[src/rtl/vga_timing_gen_if.sv]
// Raster timing bundle: pixel enable in, counters, prefetch coordinates,
// sync/blank and line/frame pulses out.
interface vga_timing_gen_if #(
    parameter int HW = 10,
    parameter int VW = 10
);
    logic          ce;
    logic [HW-1:0] hpos;
    logic [VW-1:0] vpos;
    logic [HW-1:0] fetch_x;
    logic [VW-1:0] fetch_y;
    logic          fetch_valid;
    logic          hsync;
    logic          vsync;
    logic          active;
    logic          line_pulse;
    logic          frame_pulse;

    modport master (
        input  ce,
        output hpos, vpos, fetch_x, fetch_y, fetch_valid,
               hsync, vsync, active, line_pulse, frame_pulse
    );

    modport slave (
        output ce,
        input  hpos, vpos, fetch_x, fetch_y, fetch_valid,
               hsync, vsync, active, line_pulse, frame_pulse
    );
endinterface

[src/rtl/vga_timing_gen.sv]
// Parametrised raster timing generator with pixel enable, sync polarity,
// a look-ahead fetch coordinate and a delay line on sync/active.
module vga_timing_gen #(
    parameter int   H_ACTIVE   = 640,
    parameter int   H_FP       = 16,
    parameter int   H_SYNC     = 96,
    parameter int   H_BP       = 48,
    parameter int   V_ACTIVE   = 480,
    parameter int   V_FP       = 10,
    parameter int   V_SYNC     = 2,
    parameter int   V_BP       = 33,
    parameter logic H_POL      = 1'b0,
    parameter logic V_POL      = 1'b0,
    parameter int   HW         = 10,
    parameter int   VW         = 10,
    parameter int   PREFETCH   = 2,
    parameter int   PIPE_DELAY = 0
) (
    input logic             clk,
    input logic             nRst,
    vga_timing_gen_if.master bus
);
    localparam int H_TOTAL = H_ACTIVE + H_FP + H_SYNC + H_BP;
    localparam int V_TOTAL = V_ACTIVE + V_FP + V_SYNC + V_BP;

    localparam logic [HW-1:0] H_LAST   = HW'(H_TOTAL - 1);
    localparam logic [VW-1:0] V_LAST   = VW'(V_TOTAL - 1);
    localparam logic [HW-1:0] HS_START = HW'(H_ACTIVE + H_FP);
    localparam logic [HW-1:0] HS_END   = HW'(H_ACTIVE + H_FP + H_SYNC - 1);
    localparam logic [VW-1:0] VS_START = VW'(V_ACTIVE + V_FP);
    localparam logic [VW-1:0] VS_END   = VW'(V_ACTIVE + V_FP + V_SYNC - 1);
    localparam logic [HW-1:0] H_VIS    = HW'(H_ACTIVE);
    localparam logic [VW-1:0] V_VIS    = VW'(V_ACTIVE);
    localparam logic [HW:0]   H_TOT_W  = (HW+1)'(H_TOTAL);
    localparam logic [HW:0]   PF_W     = (HW+1)'(PREFETCH);

    logic [HW-1:0] hcnt;
    logic [VW-1:0] vcnt;
    logic          h_last;
    logic          v_last;
    logic          hs_i;
    logic          vs_i;
    logic          act_i;

    // Pipelines carry active-high decodes; stage 0 is the mandatory register.
    logic [PIPE_DELAY:0] hs_pipe;
    logic [PIPE_DELAY:0] vs_pipe;
    logic [PIPE_DELAY:0] act_pipe;

    logic [HW:0]   fetch_sum;
    logic [HW:0]   fetch_wrap;
    logic [HW-1:0] fetch_x;
    logic [VW-1:0] fetch_y;

    assign h_last = (hcnt == H_LAST);
    assign v_last = (vcnt == V_LAST);
    assign hs_i   = (hcnt >= HS_START) && (hcnt <= HS_END);
    assign vs_i   = (vcnt >= VS_START) && (vcnt <= VS_END);
    assign act_i  = (hcnt < H_VIS) && (vcnt < V_VIS);

    always_ff @(posedge clk or negedge nRst) begin
        if (!nRst) begin
            hcnt <= '0;
            vcnt <= '0;
        end else if (bus.ce) begin
            if (h_last) begin
                hcnt <= '0;
                vcnt <= v_last ? '0 : vcnt + VW'(1);
            end else begin
                hcnt <= hcnt + HW'(1);
            end
        end
    end

    always_ff @(posedge clk or negedge nRst) begin
        if (!nRst) begin
            hs_pipe  <= '0;
            vs_pipe  <= '0;
            act_pipe <= '0;
        end else if (bus.ce) begin
            hs_pipe[0]  <= hs_i;
            vs_pipe[0]  <= vs_i;
            act_pipe[0] <= act_i;
            for (int i = 1; i <= PIPE_DELAY; i++) begin
                hs_pipe[i]  <= hs_pipe[i-1];
                vs_pipe[i]  <= vs_pipe[i-1];
                act_pipe[i] <= act_pipe[i-1];
            end
        end
    end

    // The sum is one bit wider so the wrap test cannot overflow.
    always_comb begin
        fetch_sum  = {1'b0, hcnt} + PF_W;
        fetch_wrap = fetch_sum - H_TOT_W;
        if (fetch_sum < H_TOT_W) begin
            fetch_x = fetch_sum[HW-1:0];
            fetch_y = vcnt;
        end else begin
            fetch_x = fetch_wrap[HW-1:0];
            fetch_y = v_last ? '0 : vcnt + VW'(1);
        end
    end

    assign bus.hpos        = hcnt;
    assign bus.vpos        = vcnt;
    assign bus.fetch_x     = fetch_x;
    assign bus.fetch_y     = fetch_y;
    assign bus.fetch_valid = (fetch_x < H_VIS) && (fetch_y < V_VIS);
    assign bus.hsync       = hs_pipe[PIPE_DELAY] ^ ~H_POL;
    assign bus.vsync       = vs_pipe[PIPE_DELAY] ^ ~V_POL;
    assign bus.active      = act_pipe[PIPE_DELAY];
    assign bus.line_pulse  = bus.ce && h_last;
    assign bus.frame_pulse = bus.ce && h_last && v_last;
endmodule

[src/flat_wrapper.sv]
// flat-port wrapper written by rule: the top's interface ports become plain ports
module vga_timing_gen_flat 
#(
    parameter int   H_ACTIVE   = 640,
    parameter int   H_FP       = 16,
    parameter int   H_SYNC     = 96,
    parameter int   H_BP       = 48,
    parameter int   V_ACTIVE   = 480,
    parameter int   V_FP       = 10,
    parameter int   V_SYNC     = 2,
    parameter int   V_BP       = 33,
    parameter logic H_POL      = 1'b0,
    parameter logic V_POL      = 1'b0,
    parameter int   HW         = 10,
    parameter int   VW         = 10,
    parameter int   PREFETCH   = 2,
    parameter int   PIPE_DELAY = 0
)
  (clk, nRst, bus_ce, bus_hpos, bus_vpos, bus_fetch_x, bus_fetch_y, bus_fetch_valid, bus_hsync, bus_vsync, bus_active, bus_line_pulse, bus_frame_pulse);
  vga_timing_gen_if #(.HW(HW), .VW(VW)) bus_i ();
  input logic clk;
  input logic nRst;
  input wire logic [$bits(bus_i.ce)-1:0] bus_ce;
  output wire logic [$bits(bus_i.hpos)-1:0] bus_hpos;
  output wire logic [$bits(bus_i.vpos)-1:0] bus_vpos;
  output wire logic [$bits(bus_i.fetch_x)-1:0] bus_fetch_x;
  output wire logic [$bits(bus_i.fetch_y)-1:0] bus_fetch_y;
  output wire logic [$bits(bus_i.fetch_valid)-1:0] bus_fetch_valid;
  output wire logic [$bits(bus_i.hsync)-1:0] bus_hsync;
  output wire logic [$bits(bus_i.vsync)-1:0] bus_vsync;
  output wire logic [$bits(bus_i.active)-1:0] bus_active;
  output wire logic [$bits(bus_i.line_pulse)-1:0] bus_line_pulse;
  output wire logic [$bits(bus_i.frame_pulse)-1:0] bus_frame_pulse;
  assign bus_i.ce = bus_ce;
  assign bus_hpos = bus_i.hpos;
  assign bus_vpos = bus_i.vpos;
  assign bus_fetch_x = bus_i.fetch_x;
  assign bus_fetch_y = bus_i.fetch_y;
  assign bus_fetch_valid = bus_i.fetch_valid;
  assign bus_hsync = bus_i.hsync;
  assign bus_vsync = bus_i.vsync;
  assign bus_active = bus_i.active;
  assign bus_line_pulse = bus_i.line_pulse;
  assign bus_frame_pulse = bus_i.frame_pulse;
  vga_timing_gen #(.H_ACTIVE(H_ACTIVE), .H_FP(H_FP), .H_SYNC(H_SYNC), .H_BP(H_BP), .V_ACTIVE(V_ACTIVE), .V_FP(V_FP), .V_SYNC(V_SYNC), .V_BP(V_BP), .H_POL(H_POL), .V_POL(V_POL), .HW(HW), .VW(VW), .PREFETCH(PREFETCH), .PIPE_DELAY(PIPE_DELAY)) u_core (.clk(clk), .nRst(nRst), .bus(bus_i));
endmodule
[config.mk]
export PLATFORM = asap7
export DESIGN_NAME = vga_timing_gen_flat
export DESIGN_NICKNAME = d
export VERILOG_FILES = /design/src/rtl/vga_timing_gen_if.sv /design/src/rtl/vga_timing_gen.sv /design/src/flat_wrapper.sv
export SDC_FILE = /design/constraint.sdc
export NUM_CORES = 1
export LEC_CHECK = 0
export ABC_CLOCK_PERIOD_IN_PS = 410
export BUFFER_PORTS_ARGS = -buffer_cell BUFx2_ASAP7_75t_R
export CORE_AREA = 1 1 7.2 9
export CORNER = TC
export CTS_CLUSTER_SIZE = 14
export DETAILED_ROUTE_END_ITERATION = 12
export DIE_AREA = 0 0 8.2 10
export PLACE_DENSITY = 0.86
export SLEW_MARGIN = 10
export SYNTH_ARGS = -nofsm -noshare
export SYNTH_HDL_FRONTEND = slang
export SYNTH_SLANG_ARGS = --single-unit
[constraint.sdc]
# times in ps, capacitances in fF
create_clock -name clk -period 410 [get_ports clk]
set_clock_uncertainty 5 [all_clocks]
set_input_delay 82 -clock clk [delete_from_list [all_inputs] [get_ports clk]]
set_output_delay 82 -clock clk [all_outputs]
set_load 2 [all_outputs]
## Yosys cells after proc, flatten, opt, wreduce, memory -nomap -nowiden

Cells that the tools add are included.

- Bits in latches: 0
- Logic and storage cells: 33
- Memories kept: 0
- Bits in registers: 23
- Output and inout bits: 46
- Bits of input ports: 3
- Memory bits (writable): 0
- ROM bits: 0

- Equal/unequal tests: 2
- Divide/modulo/power cells: 0
- $mul: 0
- $add $sub $neg: 4
- Mux-type cells: 4
- Bitwise gates (word level): 2
- Reductions and logical operators: 7
- Shift operators: 0
- Order comparisons: 9

Operator list:

| cell | count |
|---|---|
| 10-bit two-way mux | 4 |
| 10-bit by 1-bit adder with 10-bit output (second input constant) | 2 |
| 10-bit equality test (second input constant) | 2 |
| 10-bit < comparator (second input constant) | 2 |
| 10-bit by 9-bit < comparator with 1-bit output (second input constant) | 2 |
| 10-bit by 2-bit adder with 11-bit output (second input constant) | 1 |
| 11-bit by 10-bit < comparator with 1-bit output (second input constant) | 1 |
| 10-bit >= comparator (second input constant) | 1 |
| 10-bit by 9-bit >= comparator with 1-bit output (second input constant) | 1 |
| 10-bit <= comparator (second input constant) | 1 |
| 10-bit by 9-bit <= comparator with 1-bit output (second input constant) | 1 |
| 10-bit subtractor (second input constant) | 1 |
| 1-bit logical AND | 6 |
| 1-bit inverter | 2 |
| 2-bit AND reduction | 1 |

## Logic depth before layout (Yosys ltp)

Gate-level depths: netlist of the first run.

- Depth in word-level cells: 5
- Mapped depth: 7
- Mapped depth without buffers: 6

## Least setup slack after synthesis of the first run

OpenSTA, ideal clock, no wires.

- Kind: reg2out
- Start point: register u_core.hcnt[1], in the netlist u_core.bus.hpos[1]
- End point: output port bus_fetch_valid
- Path buffers: 1
- Arrival: 290.4 ps
- Cell stages (with the launch flop): 7
- Slack: 32.6 ps
- Data required time: 323.0 ps
- Cell sequence: DFFASRHQNx1 -> OR4x1 -> AO21x1 -> BUFx4f -> OR3x2 -> OA211x2 -> OA211x2

- Word-level cells in the longest chain between the ends: 5
- Elaborated cells on any way between the ends: 8
- Classes of those cells: add/sub: 2; order compare: 3; mux: 2; reduce/logical: 1

RTL lines:

| item | line | RTL |
|---|---|---|
| from (decl) | vga_timing_gen.sv:37 | `logic [HW-1:0] hcnt;` |
| from (signal assigned) | vga_timing_gen.sv:70 | `hcnt <= hcnt + HW'(1);` |
| 10-bit by 2-bit adder with 11-bit output (*) | vga_timing_gen.sv:94 | `fetch_sum = {1'b0, hcnt} + PF_W;` |
| 10-bit subtractor or 11-bit by 10-bit < comparator with 1-bit output (tied branches) | vga_timing_gen.sv:95, vga_timing_gen.sv:96 |  |
| 10-bit two-way mux | vga_timing_gen.sv:96 | `if (fetch_sum < H_TOT_W) begin` |
| 10-bit < comparator or 10-bit by 9-bit < comparator with 1-bit output (tied branches) | vga_timing_gen.sv:109 | `assign bus.fetch_valid = (fetch_x < H_VIS) && (fetch_y < V_VIS);` |
| 1-bit logical AND (*) | vga_timing_gen.sv:109 |  |
| to (decl) | flat_wrapper.sv:28 | `output wire logic [$bits(bus_i.fetch_valid)-1:0] bus_fetch_valid;` |

Every way passes the cells marked *; elsewhere a longest branch is shown, timed or not.

## Worst setup path after layout of the first run

- Start point: register u_core.hcnt[3], in the netlist u_core.bus.hpos[3]
- End point: output port bus_fetch_valid

The elaborated chain is that of the path after synthesis.

==> impl_summary.log, run 1 <==
[metrics] crit path max fanout: 4
[metrics] sum of negative setup slack: -18.0 ps
[metrics] via count of the first global-routing pass: 1921
[metrics] number of iterations in the first detailed-routing pass: 3
[metrics] count of H-tree levels built during CTS: 1
[metrics] I/O pin cnt: 49
[metrics] area fraction in and, or, nand and nor cells after synthesis: 24.9%
[metrics] hold bufs inserted after CTS: 0
[metrics] proportion of layout cells with a drive suffix above 1: 49.1%
[metrics] sinks on the clock net: 23
[metrics] R2R setup slack: 82 ps
[metrics] Fmax: 2360 MHz
[metrics] post-synth top area share: 34.8%
[metrics] fraction of synthesized cell area in xor and xnor cells: 16.6%
[metrics] synthesized area per cell: 0.137 um2
[metrics] CTS max path bufs: 2
[metrics] Yosys cell types: 32
[metrics] Flop pwr share: 26.1%
[metrics] maximum capacitance violations: 0
[metrics] post-route clock period utilization: 103%
[metrics] Final setup violation count: 2
[metrics] number of I/O port buffers: 48
[metrics] required time at the worst-slack endpoint: 323 ps
[metrics] buffer type at the clock tree root: BUFx2_ASAP7_75t_R
[metrics] total global routing overflow: 0
[metrics] Filler cells: 271
[metrics] placer congestion estimate: 0.532
[metrics] top cell type by total area after synthesis: DFFASRHQNx1_ASAP7_75t_R
[metrics] final critical-path setup slack: -14.3 ps
[metrics] post-layout minimum cycle time: 424 ps
[metrics] proportion of synthesized chip area in sequential cells: 34.8%
[metrics] number of DRC violations after detailed routing: 0
[metrics] number of nets with antenna violations after routing: 0
[metrics] placed wire-length estimate: 417 um
[metrics] fraction of the mapped netlist area in compound gates: 12.3%
[metrics] cell count after synthesis: 183
[metrics] most frequent cells in the layout: BUFx2_ASAP7_75t_R (49), BUFx3_ASAP7_75t_R (30), XNOR2x2_ASAP7_75t_R (25)
[metrics] relative contribution of combinational cells to total power: 64.2%
[metrics] type of destination of the critical path: output port
[metrics] worst slew margin relative to its limit: 67.2%
[metrics] post-synthesis instance area: 25.0 um2
[metrics] TritonCTS clock tree: done
[metrics] slew at the pin closest to its max-slew limit: 105 ps
[metrics] total power divided by cell area: 9370 nW/um2
[metrics] Worst Setup Path Type: reg2out
[metrics] violated checks: setup timing
[metrics] most common cell after layout, fill and taps aside: BUFx2_ASAP7_75t_R
[metrics] Worst R2R Start: u_core.bus.hpos[3]
[metrics] clock edge transition at the registers on the reported setup and hold paths: 39 ps
[metrics] main combinational cell family by area after synthesis: simple AND/OR/NAND/NOR gates
[metrics] Slew Viols, Final: 0
[metrics] clock network fraction of total power: 9.7%
[metrics] area of combinational cells with multiple inputs: 13.5 um2
[metrics] die width: 8.20 um
[metrics] placement row count: 29
[metrics] Net count, final: 279
[metrics] leakage power summed over all cells: 32.4 nW
[metrics] count of inserted antenna diode cells: 0
[metrics] setup repair after global routing missed its margin: yes
[metrics] Max VDD drop: 1.84 mV
[metrics] die span in y: 10 um
[metrics] wire length of the first global-routing pass: 834 um
[metrics] layout overhead on the synthesized area: 31.4%
[metrics] Initial Util: 52.0%
[metrics] Routed WL: 528 um
[metrics] adder and majority cell fraction of the synthesized area: 0%
[metrics] detail-routed via count per cell: 5.99
[metrics] total vias in the final route: 1995
[metrics] synthesis-stage register bit count: 23
[metrics] count of cells along the worst register-to-register path: 6
[metrics] die area: 82.0 um2
[metrics] synth top area cells: DFFASRHQNx1_ASAP7_75t_R (35%), XNOR2x2_ASAP7_75t_R (16%), INVx1_ASAP7_75t_R (4.0%)
[metrics] Design Power: 0.308 mW
[metrics] combined flip-flop and latch cell area: 8.72 um2
[metrics] crit start category: register
[metrics] internal cell power: 0.184 mW
[metrics] arrival time worst endpoint: 337 ps
[metrics] pin count of the biggest net entering global routing: 24
[metrics] number of buffers created by CTS: 3
[metrics] Clk Latency, worst-skew pair: 49 ps
[metrics] Core Region: 48.2 um2
[metrics] hold violation total from the final report: 0
[metrics] status: finished, violations left
[metrics] critical path launch point: u_core.bus.hpos[3]
[metrics] average wire length per cell after detail routing: 1.59 um
[metrics] global-route usage over all layers: 7.77%
[metrics] Final Hold Slack: 33.7 ps
[metrics] Warnings, synthesis: 1
[metrics] sw frac: 40.2%
[metrics] utilization after layout: 68.3%
[metrics] starting DRC count in detailed routing: 32
[metrics] Tightest Hold Check Type: in2async
[metrics] net switching power figure: 0.124 mW
through the flow:
| step | setup slack (ps) | instances | area (um2) |
|---|---|---|---|
| floorplan | 32.6 | 205 | 26.0 |
| global placement | 45.2 | 318 | 31.4 |
| detailed placement | 40.2 | 318 | 31.4 |
| CTS | -14.1 | 324 | 31.9 |
| global route | -21.5 | 333 | 32.9 |
| finish | -14.3 | 333 | 32.9 |
power groups by stage:
stage / clock (mW) / sequential [mW] / combinational [mW]
after global placement: 0 / 0.0829 / 0.188
after floorplan: 0 / 0.0911 / 0.123
final: 0.0298 / 0.0805 / 0.198
after CTS: 0.0303 / 0.0811 / 0.191
after global routing: 0.0317 / 0.0812 / 0.206
after detailed placement: 0 / 0.0833 / 0.190
cell usage after synthesis:
library cell,number
NOR2x1_ASAP7_75t_R,10
INVx1_ASAP7_75t_R,23
AND4x1_ASAP7_75t_R,2
XOR2x2_ASAP7_75t_R,1
OR4x1_ASAP7_75t_R,8
OR4x2_ASAP7_75t_R,1
XNOR2x2_ASAP7_75t_R,25
OA21x2_ASAP7_75t_R,4
OA22x2_ASAP7_75t_R,1
TIEHIx1_ASAP7_75t_R,1
BUFx2_ASAP7_75t_R,3
AND2x2_ASAP7_75t_R,6
BUFx4f_ASAP7_75t_R,3
NAND2x1_ASAP7_75t_R,5
BUFx12f_ASAP7_75t_R,1
OAI21x1_ASAP7_75t_R,6
INVx3_ASAP7_75t_R,1
OA211x2_ASAP7_75t_R,2
OAI22x1_ASAP7_75t_R,4
BUFx6f_ASAP7_75t_R,4
OR3x2_ASAP7_75t_R,1
INVx2_ASAP7_75t_R,2
AO21x1_ASAP7_75t_R,9
OR2x2_ASAP7_75t_R,6
AND5x1_ASAP7_75t_R,2
OR5x1_ASAP7_75t_R,7
DFFASRHQNx1_ASAP7_75t_R,23
AND3x2_ASAP7_75t_R,1
AOI21x1_ASAP7_75t_R,2
BUFx3_ASAP7_75t_R,2
AND3x1_ASAP7_75t_R,7
OR3x1_ASAP7_75t_R,10
worst paths after layout:
check                                          end
worst max-delay path               bus_fetch_valid
worst min-delay path            u_core.bus.hpos[8]
worst max register to register  u_core.bus.vpos[8]
worst min register to register      u_core.hs_pipe
max in group asynchronous       u_core.bus.hpos[0]
min in group clk                    u_core.vs_pipe
layout make-up:
class | instances | area share, %
repair buffers | 79 | 19.7
multi-input cells | 120 | 41.1
inverters | 26 | 3.63
flip-flops and latches | 23 | 26.5
well taps | 58 | 5.14
tie cells | 23 | 3.06
clock buffers | 4 | 0.886
critical path, stage by stage, from the launching register on:
cell and delay, ps:
DFFASRHQNx1_ASAP7_75t_R 69, OR4x1_ASAP7_75t_R 45, AO21x2_ASAP7_75t_R 34, OR5x1_ASAP7_75t_R 46, OA211x2_ASAP7_75t_R 38, OA211x2_ASAP7_75t_R 37
BUFx6f_ASAP7_75t_R 19
layer usage:
layer,routed length (um),global-route usage (%),vias up
M1,-,-,772
M4,44,2.29,23
M2,181,15.5,1080
M5,20,2.63,0
M3,281,17.2,120
M7,0,0,-
M6,0,0,0
sequential cells by signal, summed over array words and instances, names as in the netlist:
signal,cells
u_core.bus.hpos,10
u_core.vs_pipe,1
u_core.bus.active,1
u_core.bus.vpos,10
u_core.hs_pipe,1
cell families (layout without fill, tap and decap cells):
kind of cell / count (synthesis) / in the layout
xor gates and xnor gates: 26 / 26
buffers and inverters: 39 / 109
and+or+nand+nor: 66 / 66
other: 1 / 23
DFF: 23 / 23
AOI/OAI and AO/OA: 28 / 28
repair_timing:
item                                    CTS  global route
gates resized for setup                   3             6
pin swaps                                 4             4
setup buffers                             2             9
endpoints found under the setup margin    4             7
Note: power is estimated with default switching activity, not from simulation.
==> run 2: changes to the inputs <==
ABC_AREA = 1   (was default)
CORE_AREA = 1 1 7.6 9.4   (was 1 1 7.2 9)
DIE_AREA = 0 0 8.6 10.4   (was 0 0 8.2 10)
PLACE_DENSITY = 0.79   (was 0.86)
==> impl_summary.log, run 2 <==
[metrics] count of H-tree levels built during CTS: 1 (unchanged)
[metrics] type of destination of the critical path: output port
[metrics] starting DRC count in detailed routing: 30 (-6.3%)
[metrics] proportion of layout cells with a drive suffix above 1: 42.2% (-6.9 points)
[metrics] number of DRC violations after detailed routing: 0 (unchanged)
[metrics] most frequent cells in the layout: BUFx3_ASAP7_75t_R (46), BUFx2_ASAP7_75t_R (37), NOR2x1_ASAP7_75t_R (35)
[metrics] TritonCTS clock tree: done
[metrics] ranking of synthesized cells by instance count: NOR2x1_ASAP7_75t_R (35), INVx1_ASAP7_75t_R (33), DFFASRHQNx1_ASAP7_75t_R (23)
[metrics] layout overhead on the synthesized area: 35.3%
[metrics] status: finished, violations left
[metrics] post-route clock period utilization: 114% (+10 points)
[metrics] area of combinational cells with multiple inputs: 17.0 um2 (+26%)
[metrics] final instance area: 38.1 um2 (+16%)
[metrics] number of iterations in the first detailed-routing pass: 4 (+1)
[metrics] violated checks: setup timing
[metrics] Filler cells: 301 (+11%)
[metrics] die span in y: 10.4 um (+4.0%)
[metrics] Fmax: 2140 MHz (-9.1%)
[metrics] clock network fraction of total power: 5.1% (-4.6 points)
[metrics] sw frac: 47.2% (+7.0 points)
[metrics] total power divided by cell area: 20100 nW/um2 (+110%)
[metrics] post-synthesis instance area: 28.2 um2 (+13%)
[metrics] required time at the worst-slack endpoint: 323 ps (about the same)
[metrics] number of nets with antenna violations after routing: 0 (unchanged)
[metrics] arrival time worst endpoint: 380 ps (+42 ps)
[metrics] average wire length per cell after detail routing: 1.56 um (-1.7%)
[metrics] placed wire-length estimate: 502 um (+21%)
[metrics] Area after DPL: 35.9 um2 (+14%)
[metrics] crit start category: register
[metrics] placement row count: 30 (+3.4%)
[metrics] total global routing overflow: 0 (unchanged)
[metrics] hold bufs inserted after CTS: 0 (unchanged)
[metrics] detail-routed via count per cell: 5.70 (-4.9%)
[metrics] Flop pwr share: 13.9% (-12 points)
[metrics] flip-flop cell with the highest count after synthesis: DFFASRHQNx1_ASAP7_75t_R
[metrics] die width: 8.60 um (+4.9%)
[metrics] most common cell after layout, fill and taps aside: BUFx3_ASAP7_75t_R
[metrics] number of buffers created by CTS: 3 (unchanged)
[metrics] global-route usage over all layers: 8.54% (+0.77 points)
[metrics] Final Hold Slack: 32.5 ps (-1.24 ps)
[metrics] Max VDD drop: 4.54 mV (+150%)
[metrics] via count of the first global-routing pass: 2165 (+13%)
[metrics] net switching power figure: 0.362 mW (+190%)
[metrics] Slew Viols, Final: 0 (unchanged)
[metrics] cell count after synthesis: 231 (+26%)
[metrics] synthesized area per cell: 0.122 um2 (-11%)
[metrics] Initial Util: 53.3% (+1.3 points)
[metrics] top cell type by total area after synthesis: DFFASRHQNx1_ASAP7_75t_R
[metrics] setup repair after global routing missed its margin: yes
[metrics] CTS max path bufs: 2 (unchanged)
[metrics] Net count, final: 338 (+21%)
[metrics] final critical-path setup slack: -56.5 ps (-42.3 ps)
[metrics] wire length of the first global-routing pass: 978 um (+17%)
[metrics] synthesis-stage register bit count: 23 (unchanged)
[metrics] count of inserted antenna diode cells: 0 (unchanged)
[metrics] I/O pin cnt: 49 (unchanged)
[metrics] worst slew margin relative to its limit: 66.8% (-0.49 points)
[metrics] relative contribution of combinational cells to total power: 81.0% (+17 points)
[metrics] Routed WL: 614 um (+16%)
[metrics] number of I/O port buffers: 48 (unchanged)
[metrics] hold violation total from the final report: 0 (unchanged)
[metrics] synth top area cells: DFFASRHQNx1_ASAP7_75t_R (31%), NOR2x1_ASAP7_75t_R (11%), XOR2x2_ASAP7_75t_R (7.4%)
[metrics] proportion of synthesized chip area in sequential cells: 30.9% (-3.9 points)
[metrics] Yosys cell types: 28 (-13%)
[metrics] clock edge transition at the registers on the reported setup and hold paths: 42 ps (+4 ps)
[metrics] placer congestion estimate: 0.563 (+5.9%)
[metrics] Warnings, synthesis: 1 (unchanged)
[metrics] pin count of the biggest net entering global routing: 24 (unchanged)
[metrics] Worst Setup Path Type: reg2out
[metrics] Clk Latency, worst-skew pair: 51 ps (+2 ps)
[metrics] slew at the pin closest to its max-slew limit: 106 ps (+1.56 ps)
[metrics] share of synthesized registers carrying an async set or reset: 100% (unchanged)
[metrics] die area: 89.4 um2 (+9.1%)
[metrics] buffer type at the clock tree root: BUFx2_ASAP7_75t_R
[metrics] cell with the most instances after synthesis: NOR2x1_ASAP7_75t_R
[metrics] total vias in the final route: 2244 (+12%)
[metrics] internal cell power: 0.405 mW (+120%)
[metrics] Final setup violation count: 16 (+14)
[metrics] leakage power summed over all cells: 32.7 nW (+0.87%)
[metrics] Core Region: 52.9 um2 (+9.8%)
[metrics] maximum capacitance violations: 0 (unchanged)
[metrics] sinks on the clock net: 23 (unchanged)
[metrics] post-synth top area share: 30.9% (-3.9 points)
[metrics] post-layout minimum cycle time: 467 ps (+42.3 ps)
[metrics] Tightest Hold Check Type: in2async
[metrics] crit path max fanout: 8 (+4)
[metrics] combined flip-flop and latch cell area: 8.72 um2 (unchanged)
run 2: changes by cell type after synthesis, moves of 8 or more:
cell / delta
NOR2x1_ASAP7_75t_R: +25
XNOR2x2_ASAP7_75t_R: -24
NAND2x1_ASAP7_75t_R: +17
AO21x1_ASAP7_75t_R: +12
XOR2x2_ASAP7_75t_R: +12
INVx1_ASAP7_75t_R: +10
OR3x1_ASAP7_75t_R: -8
run 2: cell type report:
class	instances	share of cell area, %
Tie cell	23	2.64
Inverter	39	4.82
Multi-Input combinational cell	159	44.6
Sequential cell	23	22.9
Clock buffer	4	1.11
Tap cell	60	4.59
Timing Repair Buffer	86	19.3
run 2: power by group through the flow:
stage	clock (mW)	combinational, mW	sequential, mW
floorplan	0	0.400	0.110
global placement	0	0.546	0.108
detailed placement	0	0.549	0.109
CTS	0.0398	0.600	0.106
global route	0.0410	0.648	0.107
finish	0.0394	0.621	0.106
run 2: metal layers:
metal | vias up | global-route usage, % | share of wire [%] | routed length, um
M1 | 907 | - | - | -
M2 | 1208 | 16.6 | 32 | 199
M3 | 109 | 19.6 | 55 | 338
M4 | 20 | 2.57 | 9.8 | 60
M5 | 0 | 2.32 | 2.4 | 15
M6 | 0 | 0 | 0 | 0
M7 | - | 0 | 0 | 0
run 2: final timing paths:
path                                    start  cells after the start  slack (ps)                 end
hold / removal                           nRst                      1          32  u_core.bus.hpos[7]
hold reg to reg                u_core.vs_pipe                      2          64      u_core.vs_pipe
max in group asynchronous                nRst                      1         338  u_core.bus.vpos[6]
setup reg to reg           u_core.bus.hpos[2]                      9         114  u_core.bus.vpos[4]
min in group clk                       bus_ce                      2          52  u_core.bus.hpos[0]
setup / recovery           u_core.bus.hpos[2]                     12         -57     bus_fetch_valid
run 2: critical path, cell delays in order (launching register included):
cell                     delay (ps)
DFFASRHQNx1_ASAP7_75t_R          76
NOR2x2_ASAP7_75t_R               25
NAND2x2_ASAP7_75t_R              35
OAI21x1_ASAP7_75t_R              20
INVx2_ASAP7_75t_R                15
NOR3x1_ASAP7_75t_R               15
AOI21x1_ASAP7_75t_R              41
NAND2x1_ASAP7_75t_R              24
NAND2x2_ASAP7_75t_R              17
NAND2x1_ASAP7_75t_R              12
OAI21x1_ASAP7_75t_R              14
NOR2x1_ASAP7_75t_R               11
BUFx3_ASAP7_75t_R                20
run 2: kinds of logic (layout without fill, tap and decap cells):
group / after synthesis / in the layout / synth area share (%)
xor gates and xnor gates: 14 / 14 / 7.97
AOI/OAI and AO/OA: 45 / 45 / 16.2
buffers and inverters: 48 / 129 / 9.26
and+or+nand+nor: 100 / 100 / 35.4
DFF: 23 / 23 / 30.9
other: 1 / 23 / 0.155
run 2: repair_timing:
item | 4_1_cts | 5_1_grt
pin swaps | 19 | 18
setup buffers | 4 | 9
gates resized for setup | 20 | 6
cloned | 0 | 0
endpoints found under the setup margin | 16 | 18
run 2: per-stage QoR:
stage	setup WS [ps]	setup TNS (ps)	cells	power [mW]	utilization (%)
global placement	-0.289	-0.289	378	0.655	67.8
global route	-71.8	-767	394	0.796	72.0
finish	-56.5	-548	394	0.766	72.0
CTS	-57.2	-549	386	0.746	70.2
detailed placement	-4.90	-5.03	378	0.658	67.8
floorplan	1.17	0	253	0.509	-
==> run 3: changes to the inputs <==
CORE_AREA = 1 1 8.3 8.5   (was 1 1 7.6 9.4)
DIE_AREA = 0 0 9.3 9.5   (was 0 0 8.6 10.4)
PLACE_DENSITY = 0.8   (was 0.79)
==> impl_summary.log, run 3 (same netlist as run 2, synthesis figures left out) <==
[metrics] most common cell after layout, fill and taps aside: BUFx3_ASAP7_75t_R
[metrics] Core Region: 52.8 um2 (-0.33%)
[metrics] Clk Latency, worst-skew pair: 50 ps (about the same)
[metrics] total vias in the final route: 2357 (+5.0%)
[metrics] Area after DPL: 35.7 um2 (-0.57%)
[metrics] detail-routed via count per cell: 5.95 (+4.5%)
[metrics] setup repair after global routing missed its margin: yes
[metrics] starting DRC count in detailed routing: 69 (+130%)
[metrics] proportion of layout cells with a drive suffix above 1: 44.4% (+2.2 points)
[metrics] Final Hold Slack: 32.7 ps (+0.188 ps)
[metrics] post-route clock period utilization: 112% (-1.8 points)
[metrics] Fmax: 2180 MHz (+1.6%)
[metrics] type of destination of the critical path: output port
[metrics] Worst R2R Start: u_core.bus.hpos[3]
[metrics] status: finished, violations left
[metrics] area of combinational cells with multiple inputs: 17.2 um2 (+1.4%)
[metrics] Net count, final: 346 (+2.4%)
[metrics] sinks on the clock net: 23 (unchanged)
[metrics] number of cells in the design after placement: 371 (-1.9%)
[metrics] average wire length per cell after detail routing: 1.59 um (+2.2%)
[metrics] number of nets with antenna violations after routing: 0 (unchanged)
[metrics] CTS max path bufs: 2 (unchanged)
[metrics] Filler cells: 276 (-8.3%)
[metrics] leakage power summed over all cells: 33.8 nW (+3.4%)
[metrics] final std cells w/o fill: 396 (+0.51%)
[metrics] Design Power: 0.832 mW (+8.5%)
[metrics] buffer type at the clock tree root: BUFx2_ASAP7_75t_R
[metrics] via count of the first global-routing pass: 2238 (+3.4%)
[metrics] arrival time worst endpoint: 372 ps (-7 ps)
[metrics] Routed WL: 631 um (+2.8%)
[metrics] R2R setup slack: 91 ps (-24 ps)
[metrics] combined flip-flop and latch cell area: 8.72 um2 (unchanged)
[metrics] post-layout minimum cycle time: 459 ps (-7.48 ps)
[metrics] total power divided by cell area: 21300 nW/um2 (+5.8%)
[metrics] pin count of the biggest net entering global routing: 24 (unchanged)
[metrics] die width: 9.30 um (+8.1%)
[metrics] total global routing overflow: 0 (unchanged)
[metrics] count of H-tree levels built during CTS: 1 (unchanged)
[metrics] global-route usage over all layers: 8.87% (+0.33 points)
[metrics] hold violation total from the final report: 0 (unchanged)
[metrics] number of I/O port buffers: 48 (unchanged)
[metrics] slew at the pin closest to its max-slew limit: 102 ps (-3.94 ps)
[metrics] placed wire-length estimate: 482 um (-4.0%)
[metrics] Max VDD drop: 5.69 mV (+25%)
[metrics] violated checks: setup timing
[metrics] worst slew margin relative to its limit: 68.0% (+1.2 points)
[metrics] Slew Viols, Final: 0 (unchanged)
[metrics] crit path max fanout: 7 (-1)
[metrics] Final setup violation count: 16 (unchanged)
[metrics] most frequent cells in the layout: BUFx3_ASAP7_75t_R (52), BUFx2_ASAP7_75t_R (34), NOR2x1_ASAP7_75t_R (33)
[metrics] count of cells along the worst register-to-register path: 8 (-1)
[metrics] layout overhead on the synthesized area: 38.7%
[metrics] TritonCTS clock tree: done
[metrics] FF-to-FF End: u_core.bus.vpos[3]
[metrics] placement row count: 27 (-10%)
[metrics] final critical-path setup slack: -49.1 ps (+7.48 ps)
[metrics] final instance area: 39.1 um2 (+2.6%)
[metrics] required time at the worst-slack endpoint: 323 ps (about the same)
[metrics] number of iterations in the first detailed-routing pass: 2 (-2)
[metrics] Tightest Hold Check Type: in2async
[metrics] crit start category: register
[metrics] placer congestion estimate: 0.531 (-5.6%)
[metrics] number of DRC violations after detailed routing: 0 (unchanged)
[metrics] die area: 88.4 um2 (-1.2%)
[metrics] number of buffers created by CTS: 3 (unchanged)
[metrics] die span in y: 9.50 um (-8.7%)
[metrics] maximum capacitance violations: 0 (unchanged)
[metrics] Worst Setup Path Type: reg2out
[metrics] I/O pin cnt: 49 (unchanged)
[metrics] count of inserted antenna diode cells: 0 (unchanged)
[metrics] Initial Util: 53.4% (+0.18 points)
[metrics] wire length of the first global-routing pass: 1010 um (+3.3%)
[metrics] clock edge transition at the registers on the reported setup and hold paths: 44 ps (about the same)
[metrics] sum of negative setup slack: -401 ps (+147 ps)
## run 3: what timing repair did
| action | CTS | global route |
|---|---|---|
| setup endpoints to repair | 17 | 17 |
| pin swaps | 24 | 17 |
| resized for setup | 30 | 10 |
| hold buffers | 0 | 0 |
| cloned | 1 | 0 |
| setup buffers | 12 | 8 |
## run 3: cell type report
class | count | area share [%]
inverter | 39 | 4.77
clock buffer | 3 | 0.559
tap | 54 | 4.03
multi-input combinational | 159 | 44.1
sequential | 23 | 22.3
timing repair buffer | 94 | 21.4
tie | 23 | 2.57
clock inverter | 1 | 0.224
## run 3: worst max path at each step
stage,slack [ps],from,cells after the start,endpoint
floorplan,1,u_core.bus.hpos[1],11,bus_fetch_valid
global placement,7,u_core.bus.hpos[2],12,bus_fetch_valid
detailed placement,3,u_core.bus.hpos[2],12,bus_fetch_valid
CTS,-51,u_core.bus.hpos[3],13,bus_fetch_valid
global route,-63,u_core.bus.hpos[2],13,bus_fetch_valid
finish,-49,u_core.bus.hpos[2],13,bus_fetch_valid
## run 3: layer usage
layer  part of all wire (%)  track usage, %  routed length [um]  up-vias
M1                        -               -                   -      923
M2                       34            19.5                 212     1238
M3                       52            19.1                 328      161
M4                       11            1.93                  68       35
M5                      3.3            2.21                  21        0
M6                        0               0                   0        0
M7                        0               0                   0        -
## run 3: per-stage QoR
stage                     utilization (%)  setup WS, ps
after floorplan                         -          1.17
after global placement               67.6          6.80
after detailed placement             67.6          3.28
after CTS                            71.8         -51.3
after global routing                 74.1         -62.9
final                                74.1         -49.1
## run 3: power breakdown
group          internal, mW  switching (mW)
combinational         0.356           0.339
clock               0.00885          0.0221
sequential           0.0858          0.0208
## run 3: worst max-delay path, cell delays in order, from the launching register on
cell                     delay [ps]
DFFASRHQNx1_ASAP7_75t_R          76
NOR2x2_ASAP7_75t_R               23
NAND2x2_ASAP7_75t_R              32
NOR2x2_ASAP7_75t_R               20
INVx2_ASAP7_75t_R                11
NAND2x1_ASAP7_75t_R              12
AOI21x1_ASAP7_75t_R              15
AOI21x1_ASAP7_75t_R              25
BUFx6f_ASAP7_75t_R               28
NAND2x1_ASAP7_75t_R              10
OA21x2_ASAP7_75t_R               25
OAI21x1_ASAP7_75t_R              12
NOR2x1_ASAP7_75t_R               10
BUFx3_ASAP7_75t_R                19
